==> config.mk <==
export PLATFORM = asap7
export DESIGN_NAME = multicycle_ctrl
export DESIGN_NICKNAME = d
export VERILOG_FILES = /design/src/rtl/multicycle_ctrl.sv
export SDC_FILE = /design/constraint.sdc
export NUM_CORES = 1
export LEC_CHECK = 0
export BUFFER_PORTS_ARGS = -buffer_cell BUFx2_ASAP7_75t_R
export CAP_MARGIN = 20
export CELL_PAD_IN_SITES_DETAIL_PLACEMENT = 0
export CELL_PAD_IN_SITES_GLOBAL_PLACEMENT = 1
export CORE_ASPECT_RATIO = 0.7
export CORE_UTILIZATION = 40
export CORNER = WC
export CTS_CLUSTER_SIZE = 28
export DETAILED_ROUTE_END_ITERATION = 8
export PLACE_DENSITY_LB_ADDON = 0.08
export SYNTH_ARGS = -nofsm -noshare
export SYNTH_HDL_FRONTEND = slang
export SYNTH_SLANG_ARGS = --single-unit
==> constraint.sdc <==
# times in ps, capacitances in fF
create_clock -name clk -period 960 [get_ports clk]
set_input_delay 48 -clock clk [delete_from_list [all_inputs] [get_ports clk]]
set_output_delay 48 -clock clk [all_outputs]
set_load 1 [all_outputs]
==> src/rtl/multicycle_ctrl.sv <==
// multicycle_ctrl: Moore control FSM for the multicycle 8-bit RISC-V datapath.
// It steps each instruction through FETCH/DECODE/EXECUTE/MEM/WRITEBACK and
// decodes the per-step strobes and mux selects from the current state.
// It also provides advance gating (en), a sticky halt on unsupported
// encodings, and a wrapping count of retired instructions.
module multicycle_ctrl #(
  parameter int CNT_W = 16
) (
  input  logic             clk,
  input  logic             rst,
  input  logic             en,
  input  logic [6:0]       op,
  input  logic [2:0]       funct3,
  input  logic [6:0]       funct7,
  output logic             pc_write,
  output logic             ir_write,
  output logic             adr_src,
  output logic             mem_write,
  output logic             reg_write,
  output logic [1:0]       ula_src_a,
  output logic [1:0]       ula_src_b,
  output logic             imm_src,
  output logic [1:0]       result_src,
  output logic [2:0]       ula_control,
  output logic             halted,
  output logic [3:0]       state,
  output logic [CNT_W-1:0] instr_count
);

  typedef enum logic [3:0] {
    S_FETCH    = 4'd0,
    S_DECODE   = 4'd1,
    S_MEMADR   = 4'd2,
    S_MEMREAD  = 4'd3,
    S_MEMWB    = 4'd4,
    S_MEMWRITE = 4'd5,
    S_EXEC_R   = 4'd6,
    S_EXEC_I   = 4'd7,
    S_ALUWB    = 4'd8,
    S_HALT     = 4'd15
  } state_e;

  localparam logic [6:0] OP_R  = 7'b0110011;
  localparam logic [6:0] OP_I  = 7'b0010011;
  localparam logic [6:0] OP_LW = 7'b0000011;
  localparam logic [6:0] OP_SW = 7'b0100011;

  localparam logic [2:0] ALU_ADD = 3'b000;
  localparam logic [2:0] ALU_SUB = 3'b001;
  localparam logic [2:0] ALU_AND = 3'b010;
  localparam logic [2:0] ALU_OR  = 3'b011;
  localparam logic [2:0] ALU_SLT = 3'b101;

  state_e           state_q, state_d;
  logic [CNT_W-1:0] count_q, count_d;

  // Raw (ungated) strobes decoded from the state.
  logic pc_write_s, ir_write_s, mem_write_s, reg_write_s;
  logic retire_s;

  // Only these funct3 values have an ALU operation behind them.
  function automatic logic funct3_legal(input logic [2:0] f3);
    return (f3 == 3'b000) || (f3 == 3'b010) || (f3 == 3'b110) || (f3 == 3'b111);
  endfunction

  // sub_ok is set only for R-type, so I-type never selects sub.
  function automatic logic [2:0] alu_decode(input logic [2:0] f3, input logic f7b5,
                                            input logic sub_ok);
    logic [2:0] ctl;
    case (f3)
      3'b000:  ctl = (sub_ok && f7b5) ? ALU_SUB : ALU_ADD;
      3'b111:  ctl = ALU_AND;
      3'b110:  ctl = ALU_OR;
      3'b010:  ctl = ALU_SLT;
      default: ctl = ALU_ADD;
    endcase
    return ctl;
  endfunction

  // State register; reset aborts any instruction in flight.
  always_ff @(posedge clk or negedge rst) begin
    if (!rst) begin
      state_q <= S_FETCH;
    end else begin
      state_q <= state_d;
    end
  end

  // Next-state logic: advance only when enabled; HALT is left only by reset.
  always_comb begin
    state_d = state_q;
    if (en) begin
      case (state_q)
        S_FETCH:  state_d = S_DECODE;
        S_DECODE: begin
          if ((op == OP_R) && funct3_legal(funct3)) begin
            state_d = S_EXEC_R;
          end else if ((op == OP_I) && funct3_legal(funct3)) begin
            state_d = S_EXEC_I;
          end else if ((op == OP_LW) || (op == OP_SW)) begin
            state_d = S_MEMADR;
          end else begin
            state_d = S_HALT;
          end
        end
        S_MEMADR: begin
          if (op == OP_LW) begin
            state_d = S_MEMREAD;
          end else if (op == OP_SW) begin
            state_d = S_MEMWRITE;
          end else begin
            state_d = S_HALT;
          end
        end
        S_MEMREAD:  state_d = S_MEMWB;
        S_MEMWB:    state_d = S_FETCH;
        S_MEMWRITE: state_d = S_FETCH;
        S_EXEC_R:   state_d = S_ALUWB;
        S_EXEC_I:   state_d = S_ALUWB;
        S_ALUWB:    state_d = S_FETCH;
        S_HALT:     state_d = S_HALT;
        default:    state_d = S_HALT;
      endcase
    end else begin
      state_d = state_q;
    end
  end

  // Retired-instruction counter; wraps silently.
  always_ff @(posedge clk or negedge rst) begin
    if (!rst) begin
      count_q <= '0;
    end else begin
      count_q <= count_d;
    end
  end

  // A retirement is the enabled edge leaving a final step of an instruction.
  always_comb begin
    retire_s = (state_q == S_ALUWB) || (state_q == S_MEMWB) || (state_q == S_MEMWRITE);
    if (en && retire_s) begin
      count_d = count_q + CNT_W'(1);
    end else begin
      count_d = count_q;
    end
  end

  // Moore output decode; anything not set for a state stays at zero / add.
  always_comb begin
    pc_write_s  = 1'b0;
    ir_write_s  = 1'b0;
    mem_write_s = 1'b0;
    reg_write_s = 1'b0;
    adr_src     = 1'b0;
    ula_src_a   = 2'b00;
    ula_src_b   = 2'b00;
    imm_src     = 1'b0;
    result_src  = 2'b00;
    ula_control = ALU_ADD;
    case (state_q)
      S_FETCH: begin
        ir_write_s = 1'b1;
        pc_write_s = 1'b1;
        ula_src_b  = 2'b10;
        result_src = 2'b10;
      end
      S_DECODE: begin
        ula_src_a = 2'b01;
        ula_src_b = 2'b01;
      end
      S_MEMADR: begin
        ula_src_a = 2'b10;
        ula_src_b = 2'b01;
        imm_src   = (op == OP_SW);
      end
      S_MEMREAD:  adr_src = 1'b1;
      S_MEMWB: begin
        result_src  = 2'b01;
        reg_write_s = 1'b1;
      end
      S_MEMWRITE: begin
        adr_src     = 1'b1;
        mem_write_s = 1'b1;
      end
      S_EXEC_R: begin
        ula_src_a   = 2'b10;
        ula_control = alu_decode(funct3, funct7[5], 1'b1);
      end
      S_EXEC_I: begin
        ula_src_a   = 2'b10;
        ula_src_b   = 2'b01;
        ula_control = alu_decode(funct3, funct7[5], 1'b0);
      end
      S_ALUWB:    reg_write_s = 1'b1;
      S_HALT:     ula_control = ALU_ADD;
      default:    ula_control = ALU_ADD;
    endcase
  end

  // Strobes are gated combinationally so that neither a freeze nor a falling
  // reset can leak a partial write from the current state.
  assign pc_write    = pc_write_s  & en & rst;
  assign ir_write    = ir_write_s  & en & rst;
  assign mem_write   = mem_write_s & en & rst;
  assign reg_write   = reg_write_s & en & rst;
  assign halted      = (state_q == S_HALT);
  assign state       = state_q;
  assign instr_count = count_q;

endmodule
==> asap7_excerpts/config.mk <==
# Some lines of asap7/config.mk
# A value set with ?= is a default, which the design's own settings replace.
export DONT_USE_CELLS          = *x1p*_ASAP7* *xp*_ASAP7*
export DONT_USE_CELLS          += SDF* ICG*
export MIN_ROUTING_LAYER       ?= M2
export MIN_CLK_ROUTING_LAYER   ?= M4
export MAX_ROUTING_LAYER       ?= M7
==> asap7_excerpts/tech.lef <==
# Some lines of asap7/lef/asap7_tech_1x_201209.lef
LAYER M2
  TYPE ROUTING ;
  DIRECTION HORIZONTAL ;
  WIDTH 0.018 ;
  PITCH 0.045 0.036 ;
END M2
LAYER M3
  TYPE ROUTING ;
  DIRECTION VERTICAL ;
  PITCH 0.036 ;
  WIDTH 0.018 ;
END M3
LAYER M4
  TYPE ROUTING ;
  DIRECTION HORIZONTAL ;
  PITCH 0.048 ;
  WIDTH 0.024 ;
END M4
LAYER M5
  TYPE ROUTING ;
  DIRECTION VERTICAL ;
  PITCH 0.048 ;
  WIDTH 0.024 ;
END M5
LAYER M6
  TYPE ROUTING ;
  DIRECTION HORIZONTAL ;
  PITCH 0.064 ;
  WIDTH 0.032 ;
END M6
LAYER M7
  TYPE ROUTING ;
  DIRECTION VERTICAL ;
  PITCH 0.064 ;
  WIDTH 0.032 ;
  TYPE ROUTING ;
  DIRECTION VERTICAL ;
END M7
# Some lines of asap7/lef/asap7sc7p5t_28_R_1x_220121a.lef
SITE asap7sc7p5t
  CLASS CORE ;
  SIZE 0.054 BY 0.270 ;
END asap7sc7p5t
==> asap7_excerpts/setRC.tcl <==
# Some lines of asap7/setRC.tcl
# kohm/um and fF/um, for estimates until the routed wires are extracted.
set_layer_rc -layer M2 -resistance 4.62311E-02 -capacitance 1.84542E-01
set_layer_rc -layer M3 -resistance 3.63251E-02 -capacitance 1.53955E-01
set_layer_rc -layer M4 -resistance 2.03083E-02 -capacitance 1.89434E-01
set_layer_rc -layer M5 -resistance 1.93005E-02 -capacitance 1.71593E-01
set_layer_rc -layer M6 -resistance 1.18619E-02 -capacitance 1.76146E-01
set_layer_rc -layer M7 -resistance 1.25311E-02 -capacitance 1.47030E-01
set_wire_rc -signal -resistance 3.23151E-02 -capacitance 1.73323E-01
set_wire_rc -clock -resistance 5.13971E-02 -capacitance 1.44549E-01
==> asap7_excerpts/cells.lib <==
/* Parts of the Liberty data used for synthesis and timing (excerpt, values as in the source). It
   holds, for a selection of cell families, the type with the most total area after synthesis of run
   1. Some cells of the worst setup path after synthesis of run 1 are included. Some of that path's
   arcs have their delay table, with only the index points near the path's slews and loads. Of an
   arc's conditions, only those that set its delay on the path are kept. All files have the units
   and conditions of the first. Everything else is left out. */
/* asap7/lib/NLDM/asap7sc7p5t_INVBUF_RVT_SS_nldm_220122.lib.gz */
library (asap7sc7p5t_INVBUF_RVT_SS_nldm_211120) {
  delay_model : table_lookup;
  capacitive_load_unit (1,ff);
  leakage_power_unit : "1pW";
  time_unit : "1ps";
  voltage_unit : "1V";
  nom_temperature : 100;
  nom_voltage : 0.63;
  operating_conditions (PVT_0P63V_100C) {
    process : 1;
    temperature : 100;
    voltage : 0.63;
  }
  lu_table_template (delay_template_7x7_x1) {
    variable_1 : input_net_transition;
    variable_2 : total_output_net_capacitance;
  }
  cell (BUFx6f_ASAP7_75t_R) {
    area : 0.1458;
    pin (Y) {
      direction : output;
      function : "A";
      timing () {
        related_pin : "A";
        timing_sense : positive_unate;
        timing_type : combinational;
        cell_fall (delay_template_7x7_x1) {
          index_1 ("20, 40");
          index_2 ("2.88, 5.76, 11.52, 23.04");
          values ( \
            "28.8082, 32.1925, 37.8381, 47.8333", \
            "35.6888, 39.0962, 44.7122, 54.6717" \
          );
        }
      }
    }
    pin (A) {
      direction : input;
      capacitance : 1.11924;
      rise_capacitance : 1.11924;
      fall_capacitance : 1.11802;
    }
  }
  cell (INVx1_ASAP7_75t_R) {
    area : 0.04374;
    leakage_power () {
      value : 707.158;
    }
    pin (Y) {
      direction : output;
      function : "!A";
    }
    pin (A) {
      direction : input;
      capacitance : 0.578766;
      rise_capacitance : 0.578766;
      fall_capacitance : 0.578112;
    }
  }
}
/* asap7/lib/NLDM/asap7sc7p5t_SEQ_RVT_SS_nldm_220123.lib */
library (asap7sc7p5t_SEQ_RVT_SS_nldm_220123) {
  lu_table_template (delay_template_7x7) {
    variable_1 : input_net_transition;
    variable_2 : total_output_net_capacitance;
  }
  cell (DFFASRHQNx1_ASAP7_75t_R) {
    area : 0.37908;
    leakage_power () {
      value : 4004.39;
    }
    pin (QN) {
      direction : output;
      function : "IQN";
      timing () {
        related_pin : "CLK";
        timing_sense : non_unate;
        timing_type : rising_edge;
        cell_rise (delay_template_7x7) {
          index_1 ("5, 10, 20");
          index_2 ("0.72, 1.44, 2.88");
          values ( \
            "75.4111, 83.5419, 97.0244", \
            "77.2531, 85.3986, 98.8772", \
            "80.9714, 89.1247, 102.605" \
          );
        }
      }
    }
    pin (CLK) {
      direction : input;
      capacitance : 0.433982;
      rise_capacitance : 0.433982;
      fall_capacitance : 0.433396;
    }
    pin (D) {
      direction : input;
      capacitance : 0.527811;
      rise_capacitance : 0.527811;
      fall_capacitance : 0.521693;
    }
    pin (RESETN) {
      direction : input;
      capacitance : 0.704025;
      rise_capacitance : 0.704025;
      fall_capacitance : 0.701066;
    }
    pin (SETN) {
      direction : input;
      capacitance : 1.02641;
      rise_capacitance : 1.02641;
      fall_capacitance : 1.0259;
    }
    ff (IQN,IQNN) {
      clear : "!SETN";
      clocked_on : "CLK";
      next_state : "!D";
      preset : "!RESETN";
    }
  }
}
/* asap7/lib/NLDM/asap7sc7p5t_SIMPLE_RVT_SS_nldm_211120.lib.gz */
library (asap7sc7p5t_SIMPLE_RVT_SS_nldm_211120) {
  lu_table_template (delay_template_7x7_x1) {
    variable_1 : input_net_transition;
    variable_2 : total_output_net_capacitance;
  }
  cell (AND3x1_ASAP7_75t_R) {
    area : 0.08748;
    leakage_power () {
      value : 1507.8;
    }
    pin (Y) {
      direction : output;
      function : "(A * B * C)";
    }
    pin (A) {
      direction : input;
      capacitance : 0.548668;
      rise_capacitance : 0.547046;
      fall_capacitance : 0.548668;
    }
    pin (B) {
      direction : input;
      capacitance : 0.511133;
      rise_capacitance : 0.511133;
      fall_capacitance : 0.501984;
    }
    pin (C) {
      direction : input;
      capacitance : 0.510343;
      rise_capacitance : 0.510343;
      fall_capacitance : 0.499426;
    }
  }
  cell (NAND2x1_ASAP7_75t_R) {
    area : 0.08748;
    pin (Y) {
      direction : output;
      function : "(!A) + (!B)";
      timing () {
        related_pin : "A";
        timing_sense : negative_unate;
        timing_type : combinational;
        cell_fall (delay_template_7x7_x1) {
          index_1 ("20, 40, 80");
          index_2 ("0.72, 1.44, 2.88");
          values ( \
            "14.6827, 18.1063, 24.5065", \
            "18.3263, 22.4295, 29.7093", \
            "23.3257, 28.7459, 37.6811" \
          );
        }
      }
    }
    pin (A) {
      direction : input;
      capacitance : 0.924899;
      rise_capacitance : 0.924899;
      fall_capacitance : 0.89242;
    }
    pin (B) {
      direction : input;
      capacitance : 0.924444;
      rise_capacitance : 0.924352;
      fall_capacitance : 0.924444;
    }
  }
  cell (OR4x1_ASAP7_75t_R) {
    area : 0.10206;
    leakage_power () {
      value : 1032.95;
    }
    pin (Y) {
      direction : output;
      function : "(A) + (B) + (C) + (D)";
    }
    pin (A) {
      direction : input;
      capacitance : 0.553988;
      rise_capacitance : 0.553988;
      fall_capacitance : 0.55117;
    }
    pin (B) {
      direction : input;
      capacitance : 0.50988;
      rise_capacitance : 0.503481;
      fall_capacitance : 0.50988;
    }
    pin (C) {
      direction : input;
      capacitance : 0.505853;
      rise_capacitance : 0.497947;
      fall_capacitance : 0.505853;
    }
    pin (D) {
      direction : input;
      capacitance : 0.524946;
      rise_capacitance : 0.515291;
      fall_capacitance : 0.524946;
    }
  }
  cell (OR5x1_ASAP7_75t_R) {
    area : 0.11664;
    pin (Y) {
      direction : output;
      function : "(A) + (B) + (C) + (D) + (E)";
      timing () {
        related_pin : "E";
        timing_sense : positive_unate;
        timing_type : combinational;
        cell_fall (delay_template_7x7_x1) {
          index_1 ("5, 10, 20");
          index_2 ("0.72, 1.44");
          values ( \
            "70.6392, 77.7301", \
            "71.802, 78.8959", \
            "73.7134, 80.7947" \
          );
        }
      }
    }
    pin (A) {
      direction : input;
      capacitance : 0.483058;
      rise_capacitance : 0.483058;
      fall_capacitance : 0.480976;
    }
    pin (B) {
      direction : input;
      capacitance : 0.434739;
      rise_capacitance : 0.428503;
      fall_capacitance : 0.434739;
    }
    pin (C) {
      direction : input;
      capacitance : 0.433194;
      rise_capacitance : 0.425076;
      fall_capacitance : 0.433194;
    }
    pin (D) {
      direction : input;
      capacitance : 0.434474;
      rise_capacitance : 0.424912;
      fall_capacitance : 0.434474;
    }
    pin (E) {
      direction : input;
      capacitance : 0.47167;
      rise_capacitance : 0.461119;
      fall_capacitance : 0.47167;
    }
  }
  cell (XNOR2x1_ASAP7_75t_R) {
    area : 0.17496;
    leakage_power () {
      value : 3323.63;
    }
    pin (Y) {
      direction : output;
      function : "(A * B) + (!A * !B)";
      timing () {
        related_pin : "B";
        timing_sense : negative_unate;
        timing_type : combinational;
        when : "!A";
        cell_rise (delay_template_7x7_x1) {
          index_1 ("20, 40, 80");
          index_2 ("0.72, 1.44");
          values ( \
            "18.6137, 23.3377", \
            "22.6811, 28.1263", \
            "28.1517, 34.8393" \
          );
        }
      }
    }
    pin (A) {
      direction : input;
      capacitance : 1.3931;
      rise_capacitance : 1.38115;
      fall_capacitance : 1.3931;
    }
    pin (B) {
      direction : input;
      capacitance : 1.40192;
      rise_capacitance : 1.39616;
      fall_capacitance : 1.40192;
    }
  }
}
# Word-level counts from Yosys, hierarchy flattened
# Cells that the tools add are included.
# word_totals
in_bits,20
reg_bits,20
# classes
add_sub_neg,1
reduce_logical,17
n_bitwise,6
mux,18
n_eq_ne,16
# ops
operator,count
case mux 4 bit (6 select lines),1
2-to-1 mux 4 bit,5
adder 16 x 1 -> 16 bit (second input constant),1
equality test 4 x 3 -> 1 bit (second input constant),4
equality test 7 x 6 -> 1 bit (second input constant),2
case mux 2 bit (2 select lines),3
case mux 3 bit (4 select lines),1
case mux 3 bit (3 select lines),1
OR reduction 3 bit,3
equality test 4 x 2 -> 1 bit (second input constant),2
equality test 4 bit (second input constant),2
equality test 7 x 2 -> 1 bit (second input constant),1
equality test 7 x 5 -> 1 bit (second input constant),1
bitwise AND 1 bit,6
equality test 3 bit (second input constant),2
logical OR 1 bit,6
2-to-1 mux 1 bit,6
case mux 3 bit (2 select lines),1
OR reduction 2 bit,3
equality test 4 x 1 -> 1 bit (second input constant),1
logical NOT 4 bit,1
equality test 3 x 2 -> 1 bit (second input constant),1
logical AND 1 bit,3
logical NOT 3 bit,1

# Longest topological paths before layout
# Gate-level depths: netlist of run 1.
# logic_depth
depth_word,8
mapped_depth,7
depth_no_buf,5

# Worst setup path before layout of run 1
# OpenSTA, ideal clock, no wires.
# synth_timing
path_kind,register to register
from,reg state_q[1] (netlist: state[1])
to,reg count_q[7] (netlist: instr_count[7])
setup_time_ps,37.4
t_arrival_ps,342.1
path_buffers,1
path_stages_with_launch,7
path_slack_ps,580.5
path_cell_list,DFFASRHQNx1 -> NAND2x1 -> OR5x1 -> AO21x2 -> BUFx6f -> OR4x1 -> XNOR2x1
# synth_between
elab_chain_len,4
# synth_rtl
item,line,rtl
"start, declared",54,"state_e state_q, state_d;"
"start signal, assigned",85,state_q <= state_d;
equality test 4 bit or equality test 4 x 3 -> 1 bit (tied branches),140,retire_s = (state_q == S_ALUWB) || (state_q == S_MEMWB) || (state_q == S_MEMWRITE);
logical OR 1 bit,140,
logical OR 1 bit *,140,
logical AND 1 bit *,141,if (en && retire_s) begin
"end signal, assigned",134,count_q <= count_d;
"end, declared",55,"logic [CNT_W-1:0] count_q, count_d;"
# Mark *: on every way between the ends. The rest lies on a longest branch, timed or not.
# A chain may end at the register's enable or synchronous reset.

# Worst setup path in the final report of run 1
# layout_timing
from,reg state_q[3] (netlist: state[3])
to,out ula_control[2]
# layout_between
elab_chain_len,2
# layout_rtl
item,line,rtl
equality test 4 x 3 -> 1 bit,160,case (state_q)
case mux 3 bit (2 select lines) *,160,
"end, declared",24,"output logic [2:0] ula_control,"
# Marked as above.

# Use of the excerpt's cells after synthesis of run 1
# synth_cells_by_type
cell,count,total_area_um2
DFFASRHQNx1,20,7.582
XNOR2x1,8,1.400
INVx1,24,1.050
OR4x1,8,0.816
AND3x1,9,0.787
NAND2x1,9,0.787
BUFx6f,2,0.292
OR5x1,1,0.117
types not in the excerpt (24),68,7.217
total,149,20.048

# Worst setup path after synthesis of run 1, arc by arc
# OpenSTA, ideal clock, no wires.
# synth_path_start
path_kind,register to register
launch_clk_at_ps,0.0
# synth_path_arcs
cell,pins,edges,input_slew_ps,fanout,output_load_fF,cell_delay_ps
DFFASRHQNx1,CLK->QN,rise->rise,0.0,3,1.94,86.4
NAND2x1,A->Y,rise->fall,48.8,2,1.00,21.1
OR5x1,E->Y,fall->fall,19.2,1,0.53,71.7
AO21x2,B->Y,fall->fall,24.4,3,1.98,45.2
BUFx6f,A->Y,fall->fall,20.6,10,6.33,33.0
OR4x1,D->Y,fall->fall,18.0,1,1.40,65.3
XNOR2x1,B->Y,fall->rise,30.4,1,0.53,19.4
# synth_capture
t_arrival_ps,342.1
t_required_ps,922.6
path_slack_ps,580.5

==> impl_metrics.tcl, run 1 <==
set metrics [dict create \
    outcome "finished, final reports clean" \
    drtAntennaViolNets 0 \
    tns_ps 0 \
    report.final.slew_viol_count 0 \
    maximum_fanout_encountered_on_the_critical_timing_path 18 \
    number_of_synthesized_register_bits 20 \
    critical_path.reg2reg.startpoint "state[2]" \
    cts_tree "done" \
    avgSynthCellArea_um2 0.135 \
    layoutNonFillerInstCount 254 \
    cp_data_arrival_time_ps 480 \
    diodes 0 \
    setup.worst_path.class "reg -> out" \
    postSynth.topFlopCell "DFFASRHQNx1_ASAP7_75t_R" \
    fin_skew_ps 6.80 \
    cts_max_level 1 \
    cpLargestDelayFamily "flip-flops" \
    grt_first_pass_wirelength_um 669 \
    synthesis.area_um2 20.0 \
    postCtsSetupRepairBufs 0 \
    flop2flop_setup_slack_ps 483 \
    track_usage_pct 6.29 \
    dp_cells 250 \
    netlist.area_leader.share_pct 37.8 \
    power_leakage_uw 0.293 \
    n_fill_cell 277 \
    seq_power_share_pct 42.0 \
    dpl-instance-area_um2 24.8 \
    remaining_drc_errors 0 \
    yosys-top-cells-area "DFFASRHQNx1_ASAP7_75t_R (38%), XNOR2x1_ASAP7_75t_R (7.0%), INVx1_ASAP7_75t_R (5.2%)" \
    preCtsSetupSlack_ps 488 \
    clk_root_buffer_cell "BUFx2_ASAP7_75t_R" \
    synthesis.instances 149 \
    fin_crit_ps 528 \
    power_switching_uw 27.7 \
    routed_wl_um 404 \
    reg2reg_to "instr_count[11]" \
    timing.fmax_mhz 1890 \
    cp.depth 5 \
    post_synth_most_frequent_cells "INVx1_ASAP7_75t_R (24), DFFASRHQNx1_ASAP7_75t_R (20), AND3x1_ASAP7_75t_R (9), NAND2x1_ASAP7_75t_R (9)" \
    coreArea_um2 47.8 \
    worstRegToRegCells 5 \
    placement_rows 21 \
    holdCritPathClass "in -> async" \
    routed_via_density 6.07 \
    worstSetupStartpointType "flop" \
    finish.instance_area_um2 25.1 \
    internal_power_uw 39.2 \
    setup_viol 0 \
    ios 56 \
    async_reset_ff_share_pct 100 \
    initial_utilization_pct 42.0 \
    final_min_period_over_clock_period_pct 55.0 \
    die_h_um 7.92 \
    clk_pin_slew_ps 49 \
    detailedRoute.firstIterationViolations 39 \
    vias 1541 \
    p_clk_share_pct 11.8 \
    timing.critical_path.to "ula_control[2]" \
    design.die.area_um2 82.9 \
    relSlewSlack_pct 34.9 \
    vdd_drop_max_uv 1010 \
    finalHoldViolations 0 \
    post-dp-hpwl_um 326 \
    tightest_slew_ps 208 \
    ys_types 32 \
    sw_frac_of_total_pct 41.3 \
    worst_path_max_delay_cell "DFFASRHQNx1_ASAP7_75t_R" \
    globalRoute.totalOverflow 0 \
    timing.critical_path.cells "INVx1, OR3x1, NOR2x1, AND3x1, BUFx2" \
    max_cap_violations 0 \
    largest_net_degree_at_the_start_of_global_routing 22 \
    die_w_um 10.5 \
    critical_path_startpoint "state[3]" \
    layout_cell_share_with_drive_strength_beyond_1_pct 38.2 \
    buffer_ports.inserted 49 \
    post-synth-top-area-cell "DFFASRHQNx1_ASAP7_75t_R" \
    flow.area_growth_from_synthesis_pct 25.4 \
    worst_path_largest_cell_delay_ps 181 \
    power-per-cell-area_mw_per_mm2 2670 \
    nets 234 \
    post_cts.resized_instances 0 \
    cts_hold_buf 1 \
    proportion_of_synthesized_chip_area_in_sequential_cells_pct 37.8 \
    cp.buffers_inverters 2 \
    cts_made_buffers 3 \
    setup.worst_path.end_class "primary output" \
    globalplace.congestion 0.546 \
    clock_sinks 20 \
    rsz_0062_raised_after_global_routing "no" \
    post-route-worst-setup-slack_ps 432 \
    totalPowerFinal_uw 67.2 \
    max-clock-path-buffers 2 \
    combPwrFrac_pct 46.2 \
    worstSkewPairLatency_ps 67 \
    routed_wire_length_per_instance_um 1.59 \
    detail_route.first_pass.iterations 4 \
    yosys_warnings 1 \
    cp.required_ps 912 \
    synth_most_common_cell "INVx1_ASAP7_75t_R" \
    grt_pass1_vias 1517 \
]
==> logic make-up after synthesis <==
logic type             Yosys count  share of synthesized area [%]
flip-flops                      20                           37.8
other                            1                          0.218
AND/OR/NAND/NOR                 56                           26.6
XOR/XNOR                        15                           12.6
AO/OA/AOI/OAI                   24                           13.4
buffers and inverters           33                           9.38
==> how the worst min path moves through the flow <==
| stage | from | end | slack (ps) | depth (start not counted) |
|---|---|---|---|---|
| 2_1_floorplan | rst | instr_count[0] | 20 | 0 |
| 3_3_place_gp | rst | instr_count[9] | 78 | 1 |
| 3_5_place_dp | rst | instr_count[2] | 78 | 1 |
| 4_1_cts | rst | instr_count[2] | 14 | 2 |
| 5_1_grt | rst | instr_count[2] | 14 | 2 |
| 6_report | rst | instr_count[10] | 10 | 2 |
==> stage by stage <==
step           hold slack, ps  utilization, %
6_report                 10.5            52.6
5_1_grt                  14.1            52.6
4_1_cts                  13.5            52.6
3_5_place_dp             77.6            52.0
3_3_place_gp             78.4            52.0
2_1_floorplan            19.8               -
==> cell usage in the layout (no fill, tap or decap), drive strengths merged <==
master     count
AND2           7
AND3           9
AND4           5
AND5           1
AO21           6
AO22           1
AO221          1
AOI21          2
BUF           53
DFFASRHQN     20
INV           24
NAND2          9
NOR2           5
NOR3           1
OA21           6
OA211          1
OA22           2
OAI21          4
OAI22          1
OR2            1
OR3            6
OR4            9
OR5            3
TIEHI         20
XNOR2         13
XOR2           2
==> layout make-up <==
| class | instances | area [um2] | share of cell area, % |
|---|---|---|---|
| Inverter | 24 | 1.05 | 4.18 |
| Clock buffer | 3 | 0.219 | 0.870 |
| Tie cell | 20 | 0.875 | 3.48 |
| Multi-Input combinational cell | 95 | 10.5 | 41.9 |
| Tap cell | 42 | 1.22 | 4.87 |
| Timing Repair Buffer | 50 | 3.65 | 14.5 |
| Sequential cell | 20 | 7.58 | 30.2 |
==> registers in the layout, summed over array words and instances (netlist names) <==
register	count
instr_count	16
state	4
==> power groups by stage <==
stage               Sequential [uW]  Combinational [uW]  Clock [uW]
floorplan                      22.6                29.6           0
global placement               28.5                31.1           0
detailed placement             28.8                31.2           0
CTS                            28.3                31.4        8.04
global route                   29.0                32.9        8.51
finish                         28.2                31.0        7.90
==> per-layer routing <==
| metal | track usage [%] | routed length [um] | share of wire, % | vias to the layer above |
|---|---|---|---|---|
| M7 | 0 | 0 | 0 | - |
| M6 | 0 | 0 | 0 | 0 |
| M5 | 2.22 | 28 | 6.9 | 0 |
| M4 | 2.82 | 38 | 9.4 | 30 |
| M3 | 11.6 | 165 | 41 | 88 |
| M2 | 14.3 | 171 | 42 | 826 |
| M1 | - | - | - | 597 |
Power figures use the tool's default switching activity.
==> run 2, diff against run 1 <==
--- a/config.mk
+++ b/config.mk
@@ -10,7 +10,7 @@
 export CELL_PAD_IN_SITES_DETAIL_PLACEMENT = 0
 export CELL_PAD_IN_SITES_GLOBAL_PLACEMENT = 1
 export CORE_ASPECT_RATIO = 0.7
-export CORE_UTILIZATION = 40
+export CORE_UTILIZATION = 35
 export CORNER = WC
 export CTS_CLUSTER_SIZE = 28
 export DETAILED_ROUTE_END_ITERATION = 8
==> constraint.sdc (replaced) <==
# times in ps, capacitances in fF
create_clock -name clk -period 475 [get_ports clk]
set_input_delay 23.75 -clock clk [delete_from_list [all_inputs] [get_ports clk]]
set_output_delay 23.75 -clock clk [all_outputs]
set_load 1 [all_outputs]
==> run 2 against run 1 <==
Global-route usage decreased by 0.30 points. Utilization down 6.6 points. Cell count increased by 4.3%. Via count grew 5.3%. Clock skew down 0.56 ps. Critical path depth did not move. Worst setup slack worse by 400 ps. Final area grew 2.6%. Register-to-register slack got worse by 430 ps. Sequential cell count stayed put. First-iteration DRC count fell by 56%. Total power increased by 110%.
==> impl_metrics.tcl, run 2 (synthesis gave the netlist of run 1 again) <==
set metrics [dict create \
    largest_register_ffs 16 \
    largest_net_degree_at_the_start_of_global_routing 21 \
    cts_made_buffers 3 \
    combPwrFrac_pct 54.2 \
    seq_power_share_pct 34.5 \
    maximum_fanout_encountered_on_the_critical_timing_path 11 \
    worst_hold_slack_ps 22.2 \
    max_cap_violations 0 \
    finalHoldViolations 0 \
    post-dp-hpwl_um 351 \
    mostFrequentLayoutCell "BUFx2_ASAP7_75t_R" \
    tns_ps 0 \
    power_leakage_uw 0.304 \
    globalRoute.totalOverflow 0 \
    routed_wire_length_per_instance_um 1.69 \
    globalplace.congestion 0.526 \
    detail_route.first_pass.iterations 2 \
    layout_common_cells "BUFx2_ASAP7_75t_R (59), INVx1_ASAP7_75t_R (24), DFFASRHQNx1_ASAP7_75t_R (20), TIEHIx1_ASAP7_75t_R (20)" \
    flop2flop_setup_slack_ps 50 \
    placement_rows 23 \
    diodes 0 \
    die_w_um 11.0 \
    outcome "finished, final reports clean" \
    timing.fmax_mhz 2230 \
    nets 241 \
    setup.worst_path.end_class "primary output" \
    finalCoreUtilization_pct 46.0 \
    report.final.slew_viol_count 0 \
    postCtsSetupRepairBufs 0 \
    clk_pin_slew_ps 49 \
    setup.worst_path.class "reg -> out" \
    layout_cell_share_with_drive_strength_beyond_1_pct 40.2 \
    initial_utilization_pct 35.8 \
    cp.buffers_inverters 2 \
    clock_sinks 20 \
    worstSkewPairLatency_ps 67 \
    cts_max_level 1 \
    critical_path.reg2reg.startpoint "state[2]" \
    clk_root_buffer_cell "BUFx2_ASAP7_75t_R" \
    cp_data_arrival_time_ps 424 \
    ios 56 \
    power-per-cell-area_mw_per_mm2 5480 \
    setup_viol 0 \
    coreArea_um2 56.0 \
    routed_wl_um 449 \
    cts_hold_buf 3 \
    timing.critical_path.cells "BUFx3, AND3x1, NAND2x1, NAND2x1, BUFx2" \
    relSlewSlack_pct 55.8 \
    power_switching_uw 58.4 \
    grt_first_pass_wirelength_um 702 \
    post_cts.resized_instances 0 \
    grt_pass1_vias 1495 \
    worst_path_max_delay_cell "DFFASRHQNx1_ASAP7_75t_R" \
    fin_crit_ps 448 \
    rsz_0062_raised_after_global_routing "no" \
    die_h_um 8.33 \
    tightest_slew_ps 141 \
    critical_path_startpoint "state[3]" \
    vias 1622 \
    worst_path_largest_cell_delay_ps 137 \
    crit_path_frequent_cell "NAND2x1_ASAP7_75t_R" \
    worstSetupStartpointType "flop" \
    drtAntennaViolNets 0 \
    remaining_drc_errors 0 \
    track_usage_pct 5.99 \
    vdd_drop_max_uv 2190 \
    sw_frac_of_total_pct 41.3 \
    final_min_period_over_clock_period_pct 94.2 \
    cpLargestDelayFamily "flip-flops" \
    fin_skew_ps 6.24 \
    routed_via_density 6.12 \
    n_fill_cell 337 \
    detailedRoute.firstIterationViolations 17 \
    holdCritPathClass "in -> async" \
    p_clk_share_pct 11.3 \
    flow.area_growth_from_synthesis_pct 28.6 \
    design.die.area_um2 92.0 \
    max-clock-path-buffers 2 \
    cts_tree "done" \
    buffer_ports.inserted 49 \
    cp.required_ps 451 \
    internal_power_uw 82.6 \
]
[run 2: cell types whose count changed in the layout (fill, tap and decap cells not counted), sizes merged]
| cell | delta |
|---|---|
| BUF | +7 |
[run 2: path summary, 6_finish.rpt]
check                                  end  depth (start not counted)
min in group clk                  state[1]                          4
max in group asynchronous   instr_count[6]                          3
max reg2reg                instr_count[11]                          5
max                           ula_src_a[1]                          5
min reg2reg                instr_count[15]                          2
min                         instr_count[0]                          3
[run 2: cell type report]
class	instances	area, um2	area share (%)
Clock buffer	3	0.219	0.848
Inverter	24	1.05	4.07
Multi-Input combinational cell	95	10.5	40.9
Sequential cell	20	7.58	29.4
Tap cell	46	1.34	5.20
Tie cell	20	0.875	3.39
Timing Repair Buffer	57	4.17	16.2
[run 2: per-layer routing]
layer	vias up	routed length, um	track usage, %
M7	-	0	0
M6	0	0	0
M5	2	29	2.22
M4	38	32	2.21
M3	90	191	10.5
M2	885	195	14.5
M1	607	-	-
[run 2: power groups by stage]
stage | sequential (uW) | combinational [uW] | clock [uW]
2_1_floorplan | 45.6 | 59.6 | 0
3_3_place_gp | 49.4 | 75.5 | 0
3_5_place_dp | 49.7 | 76.5 | 0
4_1_cts | 48.7 | 77.1 | 17.0
5_1_grt | 49.5 | 80.8 | 17.8
6_report | 48.7 | 76.6 | 16.0
[run 2: worst min-delay path: stages]
cell               delay (ps)
BUFx2_ASAP7_75t_R          19
BUFx2_ASAP7_75t_R          30
BUFx2_ASAP7_75t_R          74
[run 2: stage by stage]
stage                     total power [uW]  std cells  cell area [um2]  setup WS, ps
final                                  141        265             25.8          27.3
after global routing                   148        265             25.8          7.88
after CTS                              143        265             25.8          23.4
after detailed placement               126        259             25.3          56.5
after global placement                 125        259             25.3          59.6
after floorplan                        105        168             20.9          95.5
==> run 3, diff against run 2 <==
--- a/config.mk
+++ b/config.mk
@@ -14,7 +14,8 @@
 export CORNER = WC
 export CTS_CLUSTER_SIZE = 28
 export DETAILED_ROUTE_END_ITERATION = 8
-export PLACE_DENSITY_LB_ADDON = 0.08
+export GPL_TIMING_DRIVEN = 0
+export PLACE_DENSITY = 0.82
 export SYNTH_ARGS = -nofsm -noshare
 export SYNTH_HDL_FRONTEND = slang
 export SYNTH_SLANG_ARGS = --single-unit
==> run 3 against run 2 <==
Register-to-register slack improved by 25 ps. Sequential power is 6.4% lower. Non-clock buffer count grew 4. First-iteration DRC count increased to 2.6 times the previous value. Count of clock-buffer cells in the layout did not move. Wire length decreased by 7.3%. Final area increased by 1.8%. Worst setup slack improved by 16 ps. Combinational power grew 4.8%. Critical path type unchanged. Critical endpoint is now ula_src_b[1]. Largest cell class unchanged.
==> impl_metrics.tcl, run 3 (synthesis gave the netlist of run 1 again) <==
set metrics [dict create \
    routed_wire_length_per_instance_um 1.55 \
    globalplace.congestion 0.506 \
    tns_ps 0 \
    nets 245 \
    flow.area_growth_from_synthesis_pct 30.8 \
    wirelength_m2_um 167 \
    track_usage_pct 5.66 \
    power-per-cell-area_mw_per_mm2 5400 \
    maximum_fanout_encountered_on_the_critical_timing_path 10 \
    rsz_0062_raised_after_global_routing "no" \
    totalPowerFinal_uw 142 \
    largest_net_degree_at_the_start_of_global_routing 21 \
    critical_path_startpoint "state[2]" \
    cts_made_buffers 3 \
    tightest_slew_ps 134 \
    ios 56 \
    report.final.slew_viol_count 0 \
    relSlewSlack_pct 58.3 \
    largest_register_ffs 16 \
    vias 1578 \
    detailedRoute.firstIterationViolations 44 \
    final_min_period_over_clock_period_pct 90.8 \
    cp.required_ps 451 \
    n_fill_cell 354 \
    coreArea_um2 56.0 \
    drtAntennaViolNets 0 \
    outcome "finished, final reports clean" \
    post-dp-hpwl_um 333 \
    design.die.area_um2 92.0 \
    die_w_um 11.0 \
    remaining_drc_errors 0 \
    buffer_ports.inserted 49 \
    cp_data_arrival_time_ps 408 \
    grt_pass1_vias 1551 \
    layout_common_cells "BUFx2_ASAP7_75t_R (60), INVx1_ASAP7_75t_R (24), DFFASRHQNx1_ASAP7_75t_R (20), TIEHIx1_ASAP7_75t_R (20)" \
    routed_via_density 5.87 \
    mostFrequentLayoutCell "BUFx2_ASAP7_75t_R" \
    clk_root_buffer_cell "BUFx2_ASAP7_75t_R" \
    setup.worst_path.class "reg -> out" \
    wl_m3_um 183 \
    layout_cell_share_with_drive_strength_beyond_1_pct 41.3 \
    vdd_drop_max_uv 1830 \
    finalHoldViolations 0 \
    routed_wl_um 416 \
    setup_viol 0 \
    cts_tree "done" \
    globalRoute.totalOverflow 0 \
    critical_path.reg2reg.startpoint "instr_count[1]" \
    fin_crit_ps 431 \
    sum_of_m4_wire_segment_lengths_after_detailed_routing_um 32 \
    clock_sinks 20 \
    clk_pin_slew_ps 48 \
    timing.fmax_mhz 2320 \
    setup.worst_path.end_class "primary output" \
    max-clock-path-buffers 2 \
    placement_rows 23 \
    power_leakage_uw 0.321 \
    initial_utilization_pct 35.8 \
    cts_max_level 1 \
    fin_skew_ps 6.05 \
    dp_cells 263 \
    detail_route.first_pass.iterations 3 \
    max_cap_violations 0 \
    holdCritPathClass "in -> async" \
    diodes 0 \
    grt_first_pass_wirelength_um 681 \
    worstSetupStartpointType "flop" \
    worstSkewPairLatency_ps 66 \
    layoutNonFillerInstCount 269 \
    die_h_um 8.33 \
]
[run 3: area by class of cell]
class	count	area, um2	area share, %
clock buffer	3	0.219	0.834
multi-input combinational	95	10.5	40.2
tap	46	1.34	5.11
inverter	24	1.05	4.00
timing repair buffer	52	3.79	14.5
sequential	20	7.58	28.9
tie	20	0.875	3.34
buffer	9	0.831	3.17
[run 3: path summary, 6_finish.rpt]
| path | cells after the start | endpoint | slack (ps) |
|---|---|---|---|
| setup / recovery | 5 | ula_src_b[1] | 44 |
| hold / removal | 3 | instr_count[1] | 20 |
| setup reg to reg | 5 | instr_count[12] | 75 |
| hold reg to reg | 2 | instr_count[15] | 98 |
| max in group asynchronous | 3 | instr_count[15] | 416 |
| min in group clk | 4 | state[1] | 27 |
[run 3: where the power goes]
group | switching [uW] | internal, uW | total (uW)
Combinational | 40.3 | 39.7 | 80.3
Sequential | 6.51 | 39.0 | 45.6
Clock | 10.7 | 5.12 | 15.8
[run 3: repair_timing]
item | CTS | global route
endpoints found under the hold margin | 22 | 0
setup buffers | 0 | 0
resized for setup | 0 | 0
hold buffers | 3 | 0
endpoints found under the setup margin | 0 | 0
[run 3: worst max-delay path, cell delays in order (launching register included)]
cell	delay, ps
DFFASRHQNx1_ASAP7_75t_R	106
BUFx2_ASAP7_75t_R	60
AND3x1_ASAP7_75t_R	76
AND2x2_ASAP7_75t_R	47
BUFx2_ASAP7_75t_R	26
BUFx2_ASAP7_75t_R	25
[run 3: stage by stage]
stage | utilization [%] | setup slack [ps] | hold WS, ps | instance area (um2)
6_report | 46.8 | 43.7 | 19.9 | 26.2
5_1_grt | 46.8 | 26.9 | 23.8 | 26.2
4_1_cts | 46.8 | 41.9 | 21.2 | 26.2
3_5_place_dp | 46.1 | 80.2 | 54.0 | 25.8
3_3_place_gp | 46.1 | 83.7 | 53.6 | 25.8
2_1_floorplan | - | 95.5 | -4.50 | 20.9
[run 3: metal layers]
metal	up-vias	part of all wire, %	GRT usage, %
M1	616	-	-
M2	823	40	13.2
M3	100	44	10.5
M4	39	7.7	1.61
M5	0	7.7	2.41
M6	0	0	0
M7	-	0	0
